[src/rtl/req_priority_arbiter.sv]
// ============================================================================
// Module  : req_priority_arbiter
// Brief   : 8-requester arbiter, fixed (bit 7 highest) or round-robin pick,
//           registered hold-while-requesting grants bounded by MAX_HOLD.
// Revision: 1.0 - initial release
// ============================================================================
`default_nettype none

module req_priority_arbiter #(
  parameter int MAX_HOLD = 16,
  parameter int CNT_W    = 8
) (
  input  logic       clk,
  input  logic       rst_n,
  input  logic [7:0] req,
  input  logic       mode,
  output logic [7:0] grant,
  output logic [2:0] grant_id,
  output logic       grant_valid,
  output logic       preempt
);

  typedef enum logic [0:0] {
    IDLE = 1'b0,
    BUSY = 1'b1
  } state_t;

  localparam logic [CNT_W-1:0] c_hold_last = CNT_W'(MAX_HOLD - 1);

  state_t           r_state, w_state_nxt;
  logic [CNT_W-1:0] r_hold_cnt, w_hold_nxt;
  logic [2:0]       r_last_id, w_last_nxt;
  logic [7:0]       w_grant_nxt;
  logic [2:0]       w_id_nxt;
  logic             w_valid_nxt;
  logic             w_preempt_nxt;
  logic [7:0]       w_others;
  logic [7:0]       w_cand;
  logic [2:0]       w_win;
  logic             w_owner_req;

  // Round-robin walks downward from last-1 and ends at last itself; iterating
  // from the farthest distance lets the nearest hit overwrite earlier ones.
  function automatic logic [2:0] pick(input logic [7:0] c, input logic rr,
                                      input logic [2:0] last);
    logic [2:0] idx;
    logic [2:0] j;
    idx = '0;
    if (rr) begin
      for (int k = 8; k >= 1; k--) begin
        j = last - 3'(k);
        if (c[j]) idx = j;
      end
    end else begin
      for (int i = 0; i < 8; i++) begin
        if (c[i]) idx = 3'(i);
      end
    end
    return idx;
  endfunction

  assign w_owner_req = req[grant_id];
  assign w_others    = req & ~grant;
  // While the owner still requests, only a hold expiry arbitrates, and then
  // the owner is excluded from the candidates.
  assign w_cand      = (r_state == BUSY && w_owner_req) ? w_others : req;
  assign w_win       = pick(w_cand, mode, r_last_id);

  always_comb begin
    w_state_nxt   = r_state;
    w_hold_nxt    = r_hold_cnt;
    w_last_nxt    = r_last_id;
    w_grant_nxt   = grant;
    w_id_nxt      = grant_id;
    w_valid_nxt   = grant_valid;
    w_preempt_nxt = 1'b0;
    case (r_state)
      IDLE: begin
        if (req != 8'd0) begin
          w_state_nxt = BUSY;
          w_grant_nxt = 8'b1 << w_win;
          w_id_nxt    = w_win;
          w_valid_nxt = 1'b1;
          w_hold_nxt  = '0;
          w_last_nxt  = w_win;
        end
      end
      BUSY: begin
        if (w_owner_req) begin
          if (r_hold_cnt == c_hold_last) begin
            w_hold_nxt = '0;
            if (w_others != 8'd0) begin
              w_grant_nxt   = 8'b1 << w_win;
              w_id_nxt      = w_win;
              w_last_nxt    = w_win;
              w_preempt_nxt = 1'b1;
            end
          end else begin
            w_hold_nxt = r_hold_cnt + CNT_W'(1);
          end
        end else if (req != 8'd0) begin
          w_grant_nxt = 8'b1 << w_win;
          w_id_nxt    = w_win;
          w_last_nxt  = w_win;
          w_hold_nxt  = '0;
        end else begin
          w_state_nxt = IDLE;
          w_grant_nxt = 8'd0;
          w_id_nxt    = 3'd0;
          w_valid_nxt = 1'b0;
          w_hold_nxt  = '0;
        end
      end
      default: w_state_nxt = IDLE;
    endcase
  end

  always_ff @(posedge clk or negedge rst_n) begin
    if (!rst_n) begin
      r_state     <= IDLE;
      r_hold_cnt  <= '0;
      r_last_id   <= 3'd0;
      grant       <= 8'd0;
      grant_id    <= 3'd0;
      grant_valid <= 1'b0;
      preempt     <= 1'b0;
    end else begin
      r_state     <= w_state_nxt;
      r_hold_cnt  <= w_hold_nxt;
      r_last_id   <= w_last_nxt;
      grant       <= w_grant_nxt;
      grant_id    <= w_id_nxt;
      grant_valid <= w_valid_nxt;
      preempt     <= w_preempt_nxt;
    end
  end

endmodule

`default_nettype wire

[config.mk]
export PLATFORM = asap7
export DESIGN_NAME = req_priority_arbiter
export DESIGN_NICKNAME = d
export VERILOG_FILES = /design/src/rtl/req_priority_arbiter.sv
export SDC_FILE = /design/constraint.sdc
export NUM_CORES = 1
export LEC_CHECK = 0
export BUFFER_PORTS_ARGS = -buffer_cell BUFx4_ASAP7_75t_R
export CAP_MARGIN = 20
export CORE_MARGIN = 1.5
export CORE_UTILIZATION = 45
export CORNER = BC
export DETAILED_ROUTE_END_ITERATION = 10
export GPL_ROUTABILITY_DRIVEN = 1
export PLACE_DENSITY = 0.73
export SLEW_MARGIN = 20
export SYNTH_ARGS = -nofsm -noshare
export SYNTH_HDL_FRONTEND = slang
export SYNTH_SLANG_ARGS = --single-unit
[constraint.sdc]
# times in ps, capacitances in fF
create_clock -name clk -period 530 [get_ports clk]
set_clock_uncertainty 15 [all_clocks]
set_input_delay 106 -clock clk [delete_from_list [all_inputs] [get_ports clk]]
set_output_delay 106 -clock clk [all_outputs]
set_load 3 [all_outputs]
==> results of run 1 <==
[cells by family after synthesis]
group | share of synthesized area (%)
compound gates | 38.8
xor+xnor | 0.786
fa+ha+maj | 0.321
buf+inv | 7.32
flops | 23.2
other cells | 0.107
simple gates | 29.4
[path summary, 6_finish.rpt]
path	slack, ps	cells after the start	end
max reg2reg	129	11	grant[7]
max in group asynchronous	429	1	r_last_id[1]
min in group asynchronous	56	1	r_hold_cnt[2]
min	26	1	r_hold_cnt[2]
max	116	12	grant[7]
min reg2reg	26	1	r_hold_cnt[2]
[metrics by stage]
stage               hold WS (ps)  std cells  cell area, um^2  setup WS [ps]
finish                      26.0        436             45.2            116
global route                28.0        436             45.2            108
CTS                         26.0        436             45.2            117
detailed placement          25.4        432             44.8           78.9
global placement            25.1        432             44.8           78.7
floorplan                   24.1        353             41.9           96.5
[layout make-up]
type                       count  share of cell area (%)
tap                           68                    4.38
timing repair buffer          26                    5.77
tie                           25                    2.42
clock buffer                   4                   0.999
multi-input combinational    259                    62.6
sequential                    25                    21.0
inverter                      29                    2.87
[metal layers]
metal	track usage, %	vias to the layer above	part of all wire [%]
M4	1.43	22	11
M5	1.49	0	2.5
M6	0	0	0
M3	15.1	220	52
M2	16.2	1802	34
M1	-	1259	-
M7	0	-	0
[worst register-to-register path, stage delays in order, from the launching register on]
cell         delay [ps]
DFFASRHQNx1          61
AND2x2               23
OA211x2              41
AOI211x1             31
AOI211x1             34
OR2x2                28
AO22x1               26
OR2x4                27
OR4x2                31
AND5x1               22
AOI21x1              26
AO32x1               27
[placed cells by master (no fill, tap or decap), types with 2 or more instances in the layout]
cell         instances
AND2x2              28
NAND3x1              2
AO22x1               9
BUFx4               23
OR3x1               11
OR3x2                2
AO21x1              37
OA22x2               2
OA211x2              8
XNOR2x2              2
INVx1               27
OR5x1                2
INVx2                2
OR3x4                3
OAI21x1             10
OA21x2               7
BUFx2                3
NAND2x1             31
NOR2x1              11
OR2x2                7
BUFx3                3
TIEHIx1             25
AOI221x1             2
OR4x1                5
AOI211x1            11
AO32x1               8
AO211x2              5
DFFASRHQNx1         25
AOI22x1              5
AOI21x1             15
AND4x1               3
AND3x1              15
OR2x4                3
OAI22x1              2
AO221x1              3
[report_power, final]
group,switching (mW),internal [mW]
logic,0.434,0.350
registers,0.0393,0.0891
clock network,0.0219,0.0206
[state kept, by name, summed over array words and instances, names as in the netlist]
signal       cells
grant            8
r_hold_cnt       8
grant_id         3
r_last_id        3
grant_valid      1
preempt          1
r_state          1
==> metrics.txt, run 1 <==
Seq/Total Area, Yosys 23.2%; Async SR Flop Fraction 100%; clk buf depth 2; PwrDens 21100 nW/um^2; initial drt markers 128; Inserted Clock Buffers 3; Overall Power 954 uW; Top FF cell, synth DFFASRHQNx1; Fillers 438; CTS root buf BUFx2; DRT Wirelength 896 um; Hold Crit Class flip-flop to flip-flop; status completed; Critical Path Max Stage Delay 41 ps; # port buffers 23; arrival time worst endpoint 424 ps; CTS tree built; Core ar. 87.2 um^2; vias in the first global route 2961; relative slew slack 73.3%; area delta synth->final 10.8%; routability cong. 0.585; pin count of the biggest net entering global routing 26; ANT cells 0; Worst setup SP type primary input; Pre-antenna DRT Iters 4; hold buffer count at cts 0; I/O pins 24; most common cell in the synthesized netlist AO21x1; Avg Inst Size Synth 0.124 um^2; hold_sp r_hold_cnt[2]; fin util 51.8%; first-pass GRT wire length 1460 um; cell taking the most area after synthesis DFFASRHQNx1; Setup Buffers After CTS 0; CP most frequent cell AOI211x1; mean routed wirelength per cell 2.06 um; CP endpoint kind flip-flop; M3 wire length 464 um; Final HPWL DP 732 um; M4 routed WL 103 um; Mapped Cells 329; Nets 380; Die ar. 157 um^2; Max Cap Violations 0; post-CTS resize count 0; final hold vios 0; Die Y 12.5 um; CP Data Required Time 539 ps; std cell rows 34; CP Buf/Inv Count 1; Fmax 2.41 GHz; Clock Latency Late Sink 37 ps; Final Slew Violations 0; Slew @ Worst Pin 85.5 ps; Yosys cell types 48; area of the multi-input gates 28.3 um^2; Syn. warnings 1; clk sink count 25; Synth top area share 23.2%; Peak VDD IR 5.44 mV; Leakage Power 24.2 nW; Synth area leaders DFFASRHQNx1 23%, AO21x1 7.9%, NAND2x1 6.6%; setup violators final 0; Worst path slowest cell OA211x2; gr usage total 7.08%; final worst path period share 78.2%; register area 9.48 um^2; Total Neg Setup Slack 0 ps; crit path kind primary input to flip-flop; RR Startpoint grant_id[2]; critical path's top delay family compound AO/OA/AOI/OAI gates; fraction of layout cells with a size suffix above 1 29.1%; gr ovfl total 0; Synth Register Bits 25; via count 3303; Routed Antenna Nets 0; wire length on M2 306 um; Initial Utilization 46.8%; clk slew on worst S/H paths 31 ps; beginning of the critical path req[0]; unrepaired setup endpoints after global routing false; maximum net fanout on the critical path 10; Die W 12.5 um; DRC errors left 0; crit path cell chain BUFx4, NAND2x1, OA211x2, AOI211x1, AOI211x1, OR2x2, AO22x1, OR2x4, OR4x2, AND5x1, AOI21x1, AO32x1; H-tree depth reported by CTS 1; commonest cells in the netlist 37 x AO21x1, 31 x NAND2x1, 28 x AND2x2; post-synthesis instance area 40.8 um^2; Min Clock Period, post-route 414 ps; Via-to-Cell Ratio 7.58
(Power assumes the default switching activity.)
==> run 2, diff against run 1 <==
clock period = 414 ps   (was 530 ps; I/O delays follow)
==> metrics.txt, run 2 (synthesized netlist as in run 1, its figures left out) <==
status completed; Slew @ Worst Pin 68.1 ps; Core ar. 87.2 um^2; clk slew on worst S/H paths 32 ps; Reg power frac 12.2%; final worst path period share 94.0%; DRT Wirelength 949 um; Max Cap Violations 0; clk sink count 25; Setup Buffers After CTS 0; Worst R2R End grant[7]; CP most frequent cell AOI211x1; fraction of layout cells with a size suffix above 1 32.0%; area delta synth->final 14.4%; maximum net fanout on the critical path 10; R2R setup slack 25 ps; Comb power frac 83.6%; Fmax 2.57 GHz; gr ovfl total 0; Routed Antenna Nets 0; I/O pins 24; Worst setup SP type flip-flop; setup violators final 0; crit path kind flip-flop to flip-flop; first-pass GRT wire length 1510 um; vias in the first global route 3044; routability cong. 0.622; std cell rows 34; H-tree depth reported by CTS 1; Switch Pwr 647 uW; Nets 396; reg2reg path depth 11; gr usage total 7.46%; Clock Latency Late Sink 37 ps; Worst path slowest cell DFFASRHQNx1; Sw Share 50.9%; hold_sp r_hold_cnt[2]; CTS tree built; hold buffer count at cts 0; Die ar. 157 um^2; Total Neg Setup Slack 0 ps; Pre-antenna DRT Iters 3; pin count of the biggest net entering global routing 26; DRC errors left 0; CP Data Required Time 422 ps; Critical Path Max Stage Delay 72 ps; clock power share 4.2%; Via-to-Cell Ratio 7.56; commonest non-fill, non-tap cell in the layout AO21x1; critical path's top delay family compound AO/OA/AOI/OAI gates; unrepaired setup endpoints after global routing false; internal power 624 uW; CP endpoint kind flip-flop; Die W 12.5 um; Die Y 12.5 um; top flop regs grant: 8 flops, r_hold_cnt: 8 flops; Hold Crit Class flip-flop to flip-flop; arrival time worst endpoint 397 ps; commonest non-fill, non-tap cells in the layout 37 x AO21x1, 31 x NAND2x1, 28 x AND2x2; final hold vios 0; clk buf depth 2; fin util 53.5%; CP Buf/Inv Count 0; ANT cells 0; via count 3417; # port buffers 23; Peak VDD IR 7.22 mV; Final Slew Violations 0; Final HPWL DP 791 um; post-CTS resize count 0; CTS root buf BUFx2; Inserted Clock Buffers 3; RR Startpoint grant_id[0]; Initial Utilization 46.8%; WHS Endpoint r_hold_cnt[2]; Min Clock Period, post-route 389 ps; PwrDens 27200 nW/um^2; mean routed wirelength per cell 2.10 um; initial drt markers 100; Overall Power 1.27 mW; Leakage Power 25.5 nW; relative slew slack 78.7%; crit path cell chain NAND2x1, OA211x2, AOI211x1, AOI211x1, NOR2x2, AOI221x1, AND3x1, OR5x1, AO221x1, AOI21x1, AO32x1; Hold Path Depth 1
[run 2: cell count changes in the layout (fill, tap and decap cells not counted)]
| cell | previous run | this run |
|---|---|---|
| BUFx6f | 0 | 1 |
| BUFx3 | 3 | 18 |
[run 2: power by group through the flow]
stage          Clock (mW)  Sequential, mW  Combinational (mW)
3_5_place_dp            0           0.157                1.05
2_1_floorplan           0           0.137               0.934
3_3_place_gp            0           0.157                1.05
4_1_cts            0.0539           0.154                1.06
6_report           0.0534           0.155                1.06
5_1_grt            0.0568           0.157                1.10
[run 2: how the worst max path moves through the flow]
stage                     slack (ps)   startpoint        to  cells past startpoint
after detailed placement           2       req[0]  grant[6]                     12
after CTS                         28  grant_id[2]  grant[6]                     11
after global placement             6       req[1]  grant[2]                     13
after floorplan                    4       req[6]  grant[6]                     13
after global routing              12  grant_id[2]  grant[6]                     11
final                             25  grant_id[0]  grant[7]                     11
[run 2: metrics by stage]
stage | hold WS, ps | instance area (um^2) | setup WS, ps | cells
detailed placement | 25.6 | 46.2 | 1.96 | 448
global route | 27.8 | 46.7 | 12.3 | 452
floorplan | 24.1 | 41.9 | 3.74 | 353
CTS | 26.1 | 46.7 | 27.9 | 452
global placement | 25.2 | 46.2 | 6.21 | 448
finish | 26.2 | 46.7 | 24.7 | 452
[run 2: layer usage]
metal	global-route usage, %	wire, um
M2	17.3	340
M3	16.1	498
M4	1.32	92
M5	1.07	17
M6	0	0
M7	0	0
[run 2: final cells by class]
class / instances / area (um^2)
fill: 462 / 40.6
multi-input combinational: 259 / 28.3
sequential: 25 / 9.48
timing repair buffer: 42 / 4.07
tap: 68 / 1.98
inverter: 29 / 1.30
tie: 25 / 1.09
clock buffer: 4 / 0.452
==> run 3, diff against run 2 <==
BUFFER_PORTS_ARGS = not set   (was -buffer_cell BUFx4_ASAP7_75t_R)
DONT_BUFFER_PORTS = 1   (was not set)
PLACE_DENSITY = 0.7   (was 0.73)
==> metrics.txt, run 3 (synthesized netlist as in run 1, its figures left out) <==
M3 wire length 441 um; std cell rows 34; CP Data Required Time 424 ps; Setup Buffers After CTS 0; Inserted Clock Buffers 3; Die W 12.5 um; Total Neg Setup Slack 0 ps; CTS tree built; Die Y 12.5 um; status completed; first-pass GRT wire length 1460 um; Clock Latency Late Sink 38 ps; Nets 362; Initial Utilization 46.8%; Max Cap Violations 0; wire length on M2 337 um; Placed Area 42.9 um^2; Via-to-Cell Ratio 7.81; final worst path period share 94.0%; final hold vios 0; Final Cell Area 43.4 um^2; relative slew slack 72.7%; Fmax 2.57 GHz; Core ar. 87.2 um^2; commonest non-fill, non-tap cells in the layout 37 x AO21x1, 31 x NAND2x1, 28 x AND2x2; maximum net fanout on the critical path 10; hold buffer count at cts 0; CP most frequent cell AOI211x1; via count 3265; vias in the first global route 2814; crit path cell chain AND2x2, OA211x2, AOI211x1, AOI211x1, OR3x2, NAND2x1, OAI21x1, OR3x4, AND5x1, AOI21x1, AO32x1; clk buf depth 2; clk sink count 25; commonest non-fill, non-tap cell in the layout AO21x1; Fillers 467; DRT Wirelength 934 um; gr ovfl total 0; Final HPWL DP 771 um; top flop regs grant: 8 flops, r_hold_cnt: 8 flops; RR Startpoint grant_id[2]; CTS root buf BUFx2; Worst path slowest cell DFFASRHQNx1; mean routed wirelength per cell 2.23 um; initial drt markers 100; M4 routed WL 136 um; pin count of the biggest net entering global routing 26; fraction of layout cells with a size suffix above 1 25.4%; H-tree depth reported by CTS 1; Routed Antenna Nets 0; Hold Crit Class primary input to asynchronous set/reset pin; Worst R2R End grant[2]; ANT cells 0; I/O pins 24; clk slew on worst S/H paths 33 ps; routability cong. 0.616; DRC errors left 0; reg2reg path depth 11; Critical Path Max Stage Delay 59 ps; Final Slew Violations 0; CP endpoint kind flip-flop; arrival time worst endpoint 400 ps; crit path kind flip-flop to flip-flop; Min Clock Period, post-route 389 ps; Die ar. 157 um^2; Slew @ Worst Pin 87.5 ps; unrepaired setup endpoints after global routing false; Pre-antenna DRT Iters 4; post-CTS resize count 0; gr usage total 7.26%; area delta synth->final 6.25%; setup violators final 0; R2R setup slack 25 ps; # port buffers 0; Worst setup SP type flip-flop
[run 3: changes by cell type in the layout (fill, tap and decap cells not counted), sizes merged]
cell / delta
BUF: -34
[run 3: cell type report]
cell class | instances | area (um^2) | area share [%]
tap | 68 | 1.98 | 4.57
timing repair buffer | 8 | 0.758 | 1.75
multi-input combinational | 259 | 28.3 | 65.3
clock buffer | 4 | 0.452 | 1.04
sequential | 25 | 9.48 | 21.8
inverter | 29 | 1.30 | 2.99
tie | 25 | 1.09 | 2.52
[run 3: layer usage]
| metal | global-route usage (%) | part of all wire, % |
|---|---|---|
| M5 | 0.960 | 2.0 |
| M3 | 14.0 | 47 |
| M4 | 2.80 | 15 |
| M6 | 0 | 0 |
| M7 | 0 | 0 |
| M2 | 17.6 | 36 |
[run 3: critical path, delay by kind of cell (launching register included)]
family          cells  cell delay (ps)
compound gates      6              172
simple gates        5              127
flops               1               59
[run 3: worst max path at each step]
| stage | from | end | slack, ps | depth (start not counted) |
|---|---|---|---|---|
| 6_report | grant_id[2] | grant[2] | 25 | 11 |
| 3_5_place_dp | req[0] | grant[3] | 19 | 11 |
| 4_1_cts | grant_id[2] | grant[2] | 28 | 11 |
| 3_3_place_gp | req[0] | grant[6] | 20 | 11 |
| 5_1_grt | grant_id[2] | grant[2] | 14 | 11 |
| 2_1_floorplan | req[6] | grant[6] | 4 | 13 |
[run 3: per-stage QoR]
stage / hold slack (ps) / setup WS, ps / cells / utilization, %
6_report: 6.96 / 24.6 / 418 / 49.7
4_1_cts: 7.80 / 28.1 / 418 / 49.7
5_1_grt: 5.03 / 13.6 / 418 / 49.7
2_1_floorplan: 24.1 / 3.74 / 353 / -
3_5_place_dp: 25.9 / 19.2 / 414 / 49.2
3_3_place_gp: 26.4 / 19.6 / 414 / 49.2
Power of run 3 is left out: the tool's default activity adds up to more than one toggle a clock period on the data nets, which glitch-free logic cannot reach.
